`src/rtl/apb_req_arbiter.sv`:
```
// apb_req_arbiter: round-robin arbiter in front of a single APB master.
// Latches one single-beat command per grant and runs SETUP/ACCESS with timeout.
module apb_req_arbiter #(
   parameter int NUM_REQ        = 2,
   parameter int APB_ADDR_WIDTH = 16,
   parameter int APB_DATA_WIDTH = 8,
   parameter int TIMEOUT        = 15
) (
   input  logic                               pclk,
   input  logic                               preset,
   input  logic [NUM_REQ-1:0]                 i_req,
   input  logic [NUM_REQ-1:0]                 i_write,
   input  logic [NUM_REQ*APB_ADDR_WIDTH-1:0]  i_addr,
   input  logic [NUM_REQ*APB_DATA_WIDTH-1:0]  i_wdata,
   output logic [NUM_REQ-1:0]                 o_gnt,
   output logic [NUM_REQ-1:0]                 o_done,
   output logic                               o_err,
   output logic [APB_DATA_WIDTH-1:0]          o_rdata,
   output logic                               o_psel,
   output logic                               o_penable,
   output logic                               o_pwrite,
   output logic [APB_ADDR_WIDTH-1:0]          o_paddr,
   output logic [APB_DATA_WIDTH-1:0]          o_pwdata,
   input  logic                               i_pready,
   input  logic [APB_DATA_WIDTH-1:0]          i_prdata
);

   localparam int AW = APB_ADDR_WIDTH;
   localparam int DW = APB_DATA_WIDTH;
   localparam int PW = (NUM_REQ > 1) ? $clog2(NUM_REQ) : 1;
   localparam int CW = $clog2(TIMEOUT + 1);
   localparam logic [CW-1:0] CNT_MAX = CW'(TIMEOUT - 1);

   typedef enum logic [1:0] {
      IDLE,
      SETUP,
      ACCESS
   } state_t;

   state_t          state_q, state_d;
   logic [PW-1:0]   ptr_q, ptr_d;
   logic [PW-1:0]   win_q, win_d;
   logic [CW-1:0]   cnt_q, cnt_d;
   logic [PW-1:0]   arb_win;

   logic               psel_d, penable_d, pwrite_d, err_d;
   logic [AW-1:0]      paddr_d;
   logic [DW-1:0]      pwdata_d, rdata_d;
   logic [NUM_REQ-1:0] gnt_d, done_d;

   // Round-robin pick: first active request at or after ptr, wrapping.
   always_comb begin
      int  idx;
      logic found;
      arb_win = ptr_q;
      found   = 1'b0;
      idx     = 0;
      for (int i = 0; i < NUM_REQ; i++) begin
         idx = int'(ptr_q) + i;
         if (idx >= NUM_REQ) idx = idx - NUM_REQ;
         if (!found && i_req[PW'(idx)]) begin
            arb_win = PW'(idx);
            found   = 1'b1;
         end
      end
   end

   // Next-state and next-output logic; every output is registered below.
   always_comb begin
      int sel;
      sel       = int'(arb_win);
      state_d   = state_q;
      ptr_d     = ptr_q;
      win_d     = win_q;
      cnt_d     = cnt_q;
      psel_d    = o_psel;
      penable_d = o_penable;
      pwrite_d  = o_pwrite;
      paddr_d   = o_paddr;
      pwdata_d  = o_pwdata;
      rdata_d   = o_rdata;
      gnt_d     = '0;
      done_d    = '0;
      err_d     = 1'b0;
      unique case (state_q)
         IDLE: begin
            if (|i_req) begin
               win_d    = arb_win;
               pwrite_d = i_write[arb_win];
               paddr_d  = i_addr[sel*AW +: AW];
               pwdata_d = i_wdata[sel*DW +: DW];
               ptr_d    = (sel == NUM_REQ - 1) ? '0 : arb_win + 1'b1;
               psel_d   = 1'b1;
               gnt_d    = NUM_REQ'(1) << arb_win;
               state_d  = SETUP;
            end
         end
         SETUP: begin
            cnt_d     = '0;
            penable_d = 1'b1;
            state_d   = ACCESS;
         end
         ACCESS: begin
            if (i_pready) begin
               if (!o_pwrite) rdata_d = i_prdata;
               psel_d    = 1'b0;
               penable_d = 1'b0;
               done_d    = NUM_REQ'(1) << win_q;
               state_d   = IDLE;
            end else if (cnt_q == CNT_MAX) begin
               psel_d    = 1'b0;
               penable_d = 1'b0;
               done_d    = NUM_REQ'(1) << win_q;
               err_d     = 1'b1;
               state_d   = IDLE;
            end else begin
               cnt_d = cnt_q + 1'b1;
            end
         end
         default: state_d = IDLE;
      endcase
   end

   // State, command and output registers with synchronous reset.
   always_ff @(posedge pclk) begin
      if (preset) begin
         state_q   <= IDLE;
         ptr_q     <= '0;
         win_q     <= '0;
         cnt_q     <= '0;
         o_psel    <= 1'b0;
         o_penable <= 1'b0;
         o_pwrite  <= 1'b0;
         o_paddr   <= '0;
         o_pwdata  <= '0;
         o_rdata   <= '0;
         o_gnt     <= '0;
         o_done    <= '0;
         o_err     <= 1'b0;
      end else begin
         state_q   <= state_d;
         ptr_q     <= ptr_d;
         win_q     <= win_d;
         cnt_q     <= cnt_d;
         o_psel    <= psel_d;
         o_penable <= penable_d;
         o_pwrite  <= pwrite_d;
         o_paddr   <= paddr_d;
         o_pwdata  <= pwdata_d;
         o_rdata   <= rdata_d;
         o_gnt     <= gnt_d;
         o_done    <= done_d;
         o_err     <= err_d;
      end
   end

endmodule
```
`config.mk`:
```
export PLATFORM = ihp-sg13g2
export DESIGN_NAME = apb_req_arbiter
export DESIGN_NICKNAME = d
export VERILOG_FILES = /design/src/rtl/apb_req_arbiter.sv
export SDC_FILE = /design/constraint.sdc
export NUM_CORES = 1
export LEC_CHECK = 0
export ABC_AREA = 0
export BUFFER_PORTS_ARGS = -buffer_cell sg13g2_buf_2
export CAP_MARGIN = 20
export CORE_MARGIN = 24
export CORE_UTILIZATION = 50
export DETAILED_ROUTE_END_ITERATION = 7
export PLACE_DENSITY = 0.81
export SLEW_MARGIN = 10
export SYNTH_ARGS = -nofsm -noshare
export SYNTH_HDL_FRONTEND = slang
export SYNTH_SLANG_ARGS = --single-unit
```
`constraint.sdc`:
```
create_clock -name pclk -period 1.39 [get_ports pclk]
set_input_delay 0 -clock pclk [delete_from_list [all_inputs] [get_ports pclk]]
set_output_delay 0 -clock pclk [all_outputs]
set_load 0.03 [all_outputs]
```
==> reports/metrics.cfg, run 1 <==
[outcome]
outcome = completed

[floorplan]
io_pins = 103
dieWidth_um = 142
start_util = 0.520
rows = 24
die_h_um = 142
die-area_sq_um = 20200
well_tap_count = 0
fp.coreArea_sq_um = 8530

[timing]
rsz0062_at_grt = no
layout_min_cycle_time_ns = 1.07
slew_violations = 0
fin_skew_ns = 0.00398
post-route-period-util = 0.772
worst_pin_slew_ns = 0.292
finalSetupViolations = 0
hold_viol = 0
drv_fanout = 0
max_freq_mhz = 931
relSlewSlack = 0.884
finalHoldWorstSlack_ns = 0.0522
tns_ns = 0

[route]
dr.pass1.iters = 4
vias = 2130
viasPerCell = 5.04
drc = 0
drt-total-wl_um = 9840
wl_per_cell_um = 23.3
drt-initial-drc-count = 83
drtAntennaViolNets = 0

[clocking]
cts_resized = 0
path_clk_slew_ns = 0.05
postCtsHoldBufs = 10
clockBufferDepth = 2
cts_tree = built
clkSinkCount = 48
htreeDepth = 3
clock_latency_ns = 0.23
cts.repair_timing.setup_buffer_count = 0
cts_buffers = 9
root_buffer = buf_4

[cells_and_area]
area_growth_pct = 32.5
drive_gt1_frac = 0.277
finish.utilization = 0.689
diodes = 0
stdcell_count = 423
layout.nets = 488

[hold_path]
min_from = i_addr[27]
hp-class = input port to flop
hold_depth = 4
hold_end = o_paddr[11]

[setup_path]
reg2reg_to = o_paddr[9]
slowest_stage = dfrbpq_1
worstPathRequired_ns = 1.49
crit_chain = nor2_2 > nor2b_2 > buf_8 > buf_2 > nor2_1 > nor3_1
start_kind = flop
arrival_ns = 1.17
path_delay_family = simple AND/OR/NAND/NOR gates
cpPeakStageDelay_ns = 0.24
reg2reg_slack_ns = 0.32
r2r_cells = 6
path_buf_inv = 2
endpoint_kind = flop
critPathMaxFanout = 8
reg2reg_from = state_q[0]
crit_type = flop to flop

[synth]
synth_compound_area_frac = 0.0392
synth_comb_area_leader = simple AND/OR/NAND/NOR gates
synth_area_sq_um = 4440
synth-xor-area-share = 0.00327
yosysWarnings = 1
synth.distinct_cells = 26
synthTopCellsByArea = dfrbpq_1 (53%), mux2_1 (10%), nor2_1 (9.5%), nor3_1 (5.9%), buf_8 (3.7%)
syn_inst = 252
ys_seq_area_frac = 0.529
synth-simple-area-share = 0.256
synth.avg_cell_area_sq_um = 17.6
synth_seq_cells = 48
yosysTopAreaCell = dfrbpq_1
synth_top_area_share = 0.529
muxShareOfSynthArea = 0.102

[pwr]
irDropWorstVdd_mv = 5.26
total_power_uw = 3230
combPwrFrac = 0.196
p_clk_frac = 0.163
seqPwrFrac = 0.640
p_sw_frac = 0.210
p_leak_uw = 0.197
p_sw_uw = 679
powerDensity_nw_per_um2 = 548
intPower_uw = 2550

[place]
io_buffers = 102
place_inst = 404
gp_congestion = 0.525
hpwlAfterDp_um = 8120

[global_routing]
grt_start_max_net_pins = 9
grt_first_pass_wirelength_um = 14900
overflow = 0
grt_pass1_vias = 2252
antenna_found_initial = 0
track_usage = 0.0675

[job]
max_cap_viol_count = 0

## power by group through the flow
stage	Sequential (uW)	Combinational [uW]	Clock (uW)
after detailed placement	2090	619	0
final	2070	634	528
after floorplan	2180	358	0
after global placement	2090	607	0
after global routing	2080	693	596
after CTS	2070	638	547
## synth_stat cells
cell type  instances
nand3_1            3
and2_1             6
buf_16             1
a22oi_1            1
inv_1              4
nand4_1            1
a21oi_1           15
nand2b_1           2
buf_8              7
nand2_1           21
nand2b_2           1
dfrbpq_1          48
nor2b_1            6
o21ai_1            3
nor2_2             1
nand3b_1           3
xnor2_1            1
nor4_1             4
nor2_1            58
tiehi              1
buf_1              6
nor2b_2            1
buf_2              3
nor3_1            29
nor3_2             1
mux2_1            25
## area by class of cell
type                            count  area, sq um
Multi-Input combinational cell    182         1780
Fill cell                         430         2650
Inverter                            4         21.8
Tie cell                           48          348
Timing Repair Buffer              132         1250
Clock buffer                        9          131
Sequential cell                    48         2350
## worst register-to-register path, delay by kind of cell (launching register included)
family	cells	stage delay [ns]
buf+inv	2	0.25
simple gates	4	0.46
flops	1	0.24
## cell usage in the layout (no fill, tap or decap), types with 6 or more instances in the layout
cell / Yosys / final
mux2_1: 25 / 25
nor2b_1: 6 / 6
buf_1: 6 / 18
tiehi: 1 / 48
and2_1: 6 / 6
buf_2: 3 / 103
nor2_1: 58 / 58
dfrbpq_1: 48 / 48
nand2_1: 21 / 21
buf_4: 0 / 9
nor3_1: 29 / 29
a21oi_1: 15 / 15
dlygate4sd3_1: 0 / 10
## sequential cells by signal (all words and copies together), names as in the netlist, 2 cells and up
signal    cells
o_paddr      16
o_pwdata      8
o_rdata       8
cnt_q         4
o_done        2
o_gnt         2
state_q       2
## worst max path at each step
| stage | startpoint | to | slack [ns] | depth (start not counted) |
|---|---|---|---|---|
| after detailed placement | state_q[0] | o_paddr[9] | 0.33 | 6 |
| after floorplan | state_q[1] | o_rdata[0] | 0.56 | 5 |
| final | state_q[0] | o_paddr[9] | 0.32 | 6 |
| after CTS | state_q[0] | o_paddr[9] | 0.31 | 6 |
| after global placement | state_q[1] | o_rdata[1] | 0.37 | 4 |
| after global routing | state_q[0] | o_paddr[9] | 0.18 | 6 |
## routing by layer
| layer | GRT usage | wire length (um) |
|---|---|---|
| Metal2 | 0.176 | 5580 |
| Metal3 | 0.103 | 4170 |
| Metal4 | 0 | 90 |
| Metal5 | 0 | 0 |
## stage by stage
| step | setup WS (ns) | area (sq um) |
|---|---|---|
| final | 0.316 | 5880 |
| after global routing | 0.177 | 5880 |
| after CTS | 0.309 | 5880 |
| after detailed placement | 0.326 | 5590 |
| after global placement | 0.370 | 5590 |
| after floorplan | 0.560 | 4780 |
## kinds of logic (layout without fill, tap and decap cells)
logic type | Yosys count | in the layout
other cells | 1 | 48
flops | 48 | 48
simple gates | 137 | 137
buf+inv | 21 | 145
mux | 25 | 25
xor+xnor | 1 | 1
compound gates | 19 | 19
(Power assumes the default switching activity.)
==> run 2, diff against run 1 <==
==> constraint.sdc (replaced) <==
create_clock -name pclk -period 1.05 [get_ports pclk]
set_input_delay 0 -clock pclk [delete_from_list [all_inputs] [get_ports pclk]]
set_output_delay 0 -clock pclk [all_outputs]
set_load 0.03 [all_outputs]
==> reports/metrics.cfg, run 2 (synthesized netlist as in run 1, its figures left out) <==
[outcome]
outcome = completed

[floorplan]
well_tap_count = 0
io_pins = 103
die-area_sq_um = 20200
rows = 24
fp.coreArea_sq_um = 8530
dieWidth_um = 142
start_util = 0.520
die_h_um = 142

[cells_and_area]
final_cell_mix = buf_2 (109), nor2_1 (58), dfrbpq_1 (48), tiehi (48), nor3_1 (29)
reg_top3 = o_paddr (16), o_pwdata (8), o_rdata (8)
drive_gt1_frac = 0.289
layout.nets = 494
regMostFlops = o_paddr
largest_reg_flops = 16
diodes = 0
final_common_cell = buf_2
area_growth_pct = 33.9

[hold_path]
hold_depth = 4
hp-class = input port to flop

[setup_path]
endpoint_kind = flop
path_depth = 3
path_buf_inv = 0
r2r_cells = 3
crit_type = flop to flop
critPathMaxFanout = 5
path_delay_family = simple AND/OR/NAND/NOR gates
cpPeakStageDelay_ns = 0.23
worstPathRequired_ns = 1.11
start_kind = flop
crit_chain = and2_1 > a21oi_1 > nor4_1
arrival_ns = 1.01
slowest_stage = dfrbpq_1

[timing]
fin_skew_ns = 0.00396
max_freq_mhz = 1050
rsz0062_at_grt = no
tns_ns = 0
slew_violations = 0
hold_viol = 0
drv_fanout = 0
layout_min_cycle_time_ns = 0.950
finalSetupViolations = 0
relSlewSlack = 0.892
finalHoldWorstSlack_ns = 0.0515
worst_pin_slew_ns = 0.271
post-route-period-util = 0.904

[pwr]
powerDensity_nw_per_um2 = 721
irDropWorstVdd_mv = 7.10
p_leak_uw = 0.193
total_power_uw = 4290

[global_routing]
overflow = 0
antenna_found_initial = 0
grt_start_max_net_pins = 9
grt_pass1_vias = 2258
grt_first_pass_wirelength_um = 15300
track_usage = 0.0693

[route]
dr.pass1.iters = 4
viasPerCell = 5.02
drt-initial-drc-count = 114
drt-total-wl_um = 10200
drtAntennaViolNets = 0
wl_per_cell_um = 23.8
drc = 0
vias = 2155

[place]
io_buffers = 102
hpwlAfterDp_um = 8310
gp_congestion = 0.529

[clocking]
root_buffer = buf_4
path_clk_slew_ns = 0.04
clkSinkCount = 48
clockBufferDepth = 2
htreeDepth = 3
clock_latency_ns = 0.23
cts_tree = built
cts_buffers = 9

[job]
max_cap_viol_count = 0

[run 2: cell types whose count changed in the layout (fill, tap and decap cells not counted), sizes merged]
cell,delta
buf,+6
[run 2: repair_timing]
item | CTS | global route
resized for setup | 0 | 0
hold endpoints to repair | 12 | 0
setup buffers | 0 | 4
hold buffers | 10 | 0
endpoints found under the setup margin | 0 | 1
[run 2: metrics by stage]
| stage | worst slack [ns] | instance area [sq um] | instances | util |
|---|---|---|---|---|
| 6_report | 0.100 | 5950 | 429 | 0.697 |
| 5_1_grt | 0.0187 | 5950 | 429 | 0.697 |
| 4_1_cts | 0.0425 | 5910 | 425 | 0.693 |
| 3_5_place_dp | 0.125 | 5620 | 406 | 0.659 |
| 3_3_place_gp | 0.160 | 5620 | 406 | 0.659 |
| 2_1_floorplan | 0.220 | 4780 | 299 | - |
[run 2: final cells by class]
| cell class | count | area, sq um |
|---|---|---|
| inverters | 4 | 21.8 |
| fillers | 430 | 2590 |
| clock buffers | 9 | 131 |
| repair buffers | 138 | 1310 |
| flip-flops and latches | 48 | 2350 |
| multi-input cells | 182 | 1780 |
| tie cells | 48 | 348 |
[run 2: final timing paths]
kind | from | end | slack (ns)
setup / recovery | cnt_q[1] | o_done[0] | 0.10
hold / removal | i_wdata[9] | o_pwdata[1] | 0.05
setup reg to reg | cnt_q[1] | o_done[0] | 0.10
hold reg to reg | o_rdata[4] | o_rdata[4] | 0.30
[run 2: layer usage]
metal   global-route usage  vias up  wire (um)
Metal1                   -     1185          -
Metal5                   0        -          0
Metal4                   0        0        156
Metal3              0.0997       27       4170
Metal2               0.188      943       5900
[run 2: worst min-delay path: stages]
cell and delay, ns:
buf_2 0.06, mux2_1 0.10, nor2_1 0.05, nor3_1 0.03
[run 2: power breakdown]
group | internal (uW) | switching [uW]
clock network | 315 | 371
logic | 401 | 464
registers | 2670 | 62.6
total | 3390 | 897
==> run 3, diff against run 2 <==
--- a/config.mk
+++ b/config.mk
@@ -11,7 +11,7 @@
 export CORE_MARGIN = 24
 export CORE_UTILIZATION = 50
 export DETAILED_ROUTE_END_ITERATION = 7
-export PLACE_DENSITY = 0.81
+export PLACE_DENSITY = 0.92
 export SLEW_MARGIN = 10
 export SYNTH_ARGS = -nofsm -noshare
 export SYNTH_HDL_FRONTEND = slang
==> reports/metrics.cfg, run 3 (synthesized netlist as in run 1, its figures left out) <==
[timing]
slew_violations = 0
relSlewSlack = 0.891
hold_viol = 0
drv_fanout = 0
finalSetupViolations = 0
rsz0062_at_grt = no
layout_min_cycle_time_ns = 0.959
post-route-period-util = 0.913
setup_ws_ns = 0.0912
worst_pin_slew_ns = 0.274
max_freq_mhz = 1040
tns_ns = 0
fin_skew_ns = 0.00522

[cells_and_area]
final_area_sq_um = 5950
final_common_cell = buf_2
final_cell_mix = buf_2 (106), nor2_1 (58), dfrbpq_1 (48), tiehi (48), nor3_1 (29)
regMostFlops = o_paddr
drive_gt1_frac = 0.292
area_growth_pct = 34.0
largest_reg_flops = 16
layout.nets = 490
reg_top3 = o_paddr (16), o_pwdata (8), o_rdata (8)
diodes = 0
nFillCells = 427

[setup_path]
path_depth = 5
worstPathRequired_ns = 1.16
crit_chain = nor2_2 > nand2b_1 > buf_8 > nor2_1 > nor3_1
path_buf_inv = 1
arrival_ns = 1.07
endpoint_kind = flop
start_kind = flop
r2r_cells = 5
critPathMaxFanout = 8
slowest_stage = nand2b_1
path_delay_family = simple AND/OR/NAND/NOR gates
reg2reg_slack_ns = 0.09
crit_type = flop to flop
cpPeakStageDelay_ns = 0.25

[floorplan]
dieWidth_um = 142
well_tap_count = 0
die_h_um = 142
io_pins = 103
die-area_sq_um = 20200
fp.coreArea_sq_um = 8530
rows = 24
start_util = 0.520

[global_routing]
grt_pass1_vias = 2278
track_usage = 0.0703
antenna_found_initial = 0
grt_first_pass_wirelength_um = 15500
grt_start_max_net_pins = 9
overflow = 0

[route]
vias = 2160
viasPerCell = 5.08
wl_metal4_um = 190
drc = 0
drtAntennaViolNets = 0
wl_per_cell_um = 24.2
drt-initial-drc-count = 152
drt-total-wl_um = 10300
wl_metal3_um = 4090
dr.pass1.iters = 4
wl_metal2_um = 6000

[clocking]
cts_buffers = 9
clkSinkCount = 48
path_clk_slew_ns = 0.05
root_buffer = buf_4
cts.repair_timing.setup_buffer_count = 0
cts_tree = built
clock_latency_ns = 0.23
clockBufferDepth = 2
htreeDepth = 3

[hold_path]
hp-class = input port to flop
hold_depth = 4

[pwr]
powerDensity_nw_per_um2 = 723
p_leak_uw = 0.193
seqPwrFrac = 0.637
p_clk_frac = 0.159
p_sw_uw = 899
intPower_uw = 3400
p_sw_frac = 0.209
combPwrFrac = 0.203
irDropWorstVdd_mv = 7.69

[job]
max_cap_viol_count = 0

[place]
gp_congestion = 0.538
place_area_sq_um = 5650
pre_cts_ws_ns = 0.0515
io_buffers = 102
hpwlAfterDp_um = 8550

[outcome]
outcome = completed

## run 3: cell types whose count changed in the layout (fill, tap and decap cells not counted), sizes merged
cell,delta
buf,-4
## run 3: power by group through the flow
| stage | registers, uW | clock network [uW] | logic (uW) |
|---|---|---|---|
| 3_5_place_dp | 2770 | 0 | 847 |
| 6_report | 2740 | 686 | 874 |
| 5_1_grt | 2750 | 780 | 951 |
| 3_3_place_gp | 2770 | 0 | 824 |
| 4_1_cts | 2740 | 710 | 873 |
| 2_1_floorplan | 2890 | 0 | 474 |
## run 3: worst paths after layout
path	start	end
worst max-delay path	state_q[1]	o_paddr[11]
worst min-delay path	i_wdata[5]	o_pwdata[5]
worst max register to register	state_q[1]	o_paddr[11]
worst min register to register	win_q	o_done[0]
## run 3: area by class of cell
| cell class | count | area [sq um] | area share |
|---|---|---|---|
| Inverter | 4 | 21.8 | 0.00366 |
| Sequential cell | 48 | 2350 | 0.395 |
| Timing Repair Buffer | 134 | 1320 | 0.222 |
| Tie cell | 48 | 348 | 0.0585 |
| Multi-Input combinational cell | 182 | 1780 | 0.299 |
| Clock buffer | 9 | 131 | 0.0220 |
## run 3: what timing repair did
action,CTS,global route
resized for setup,0,4
hold buffers,10,0
endpoints found under the hold margin,13,0
setup endpoints to repair,0,14
## run 3: tightest hold or removal path, cell delays in order
cell and delay [ns]:
buf_2 0.06, mux2_1 0.11, nor2_1 0.05, nor3_1 0.04
## run 3: layer usage
layer | track usage | vias up | part of all wire
Metal3 | 0.0977 | 37 | 0.40
Metal4 | 0 | 0 | 0.018
Metal5 | 0 | - | 0
Metal1 | - | 1177 | -
Metal2 | 0.195 | 946 | 0.58
## run 3: stage by stage
step                      hold slack [ns]  total power (uW)  utilization  instances
after global placement              0.170              3590        0.662        406
after detailed placement            0.180              3620        0.662        406
final                              0.0518              4300        0.697        425
after CTS                          0.0402              4330        0.696        425
after global routing               0.0419              4490        0.697        425
after floorplan                    0.0607              3360            -        299
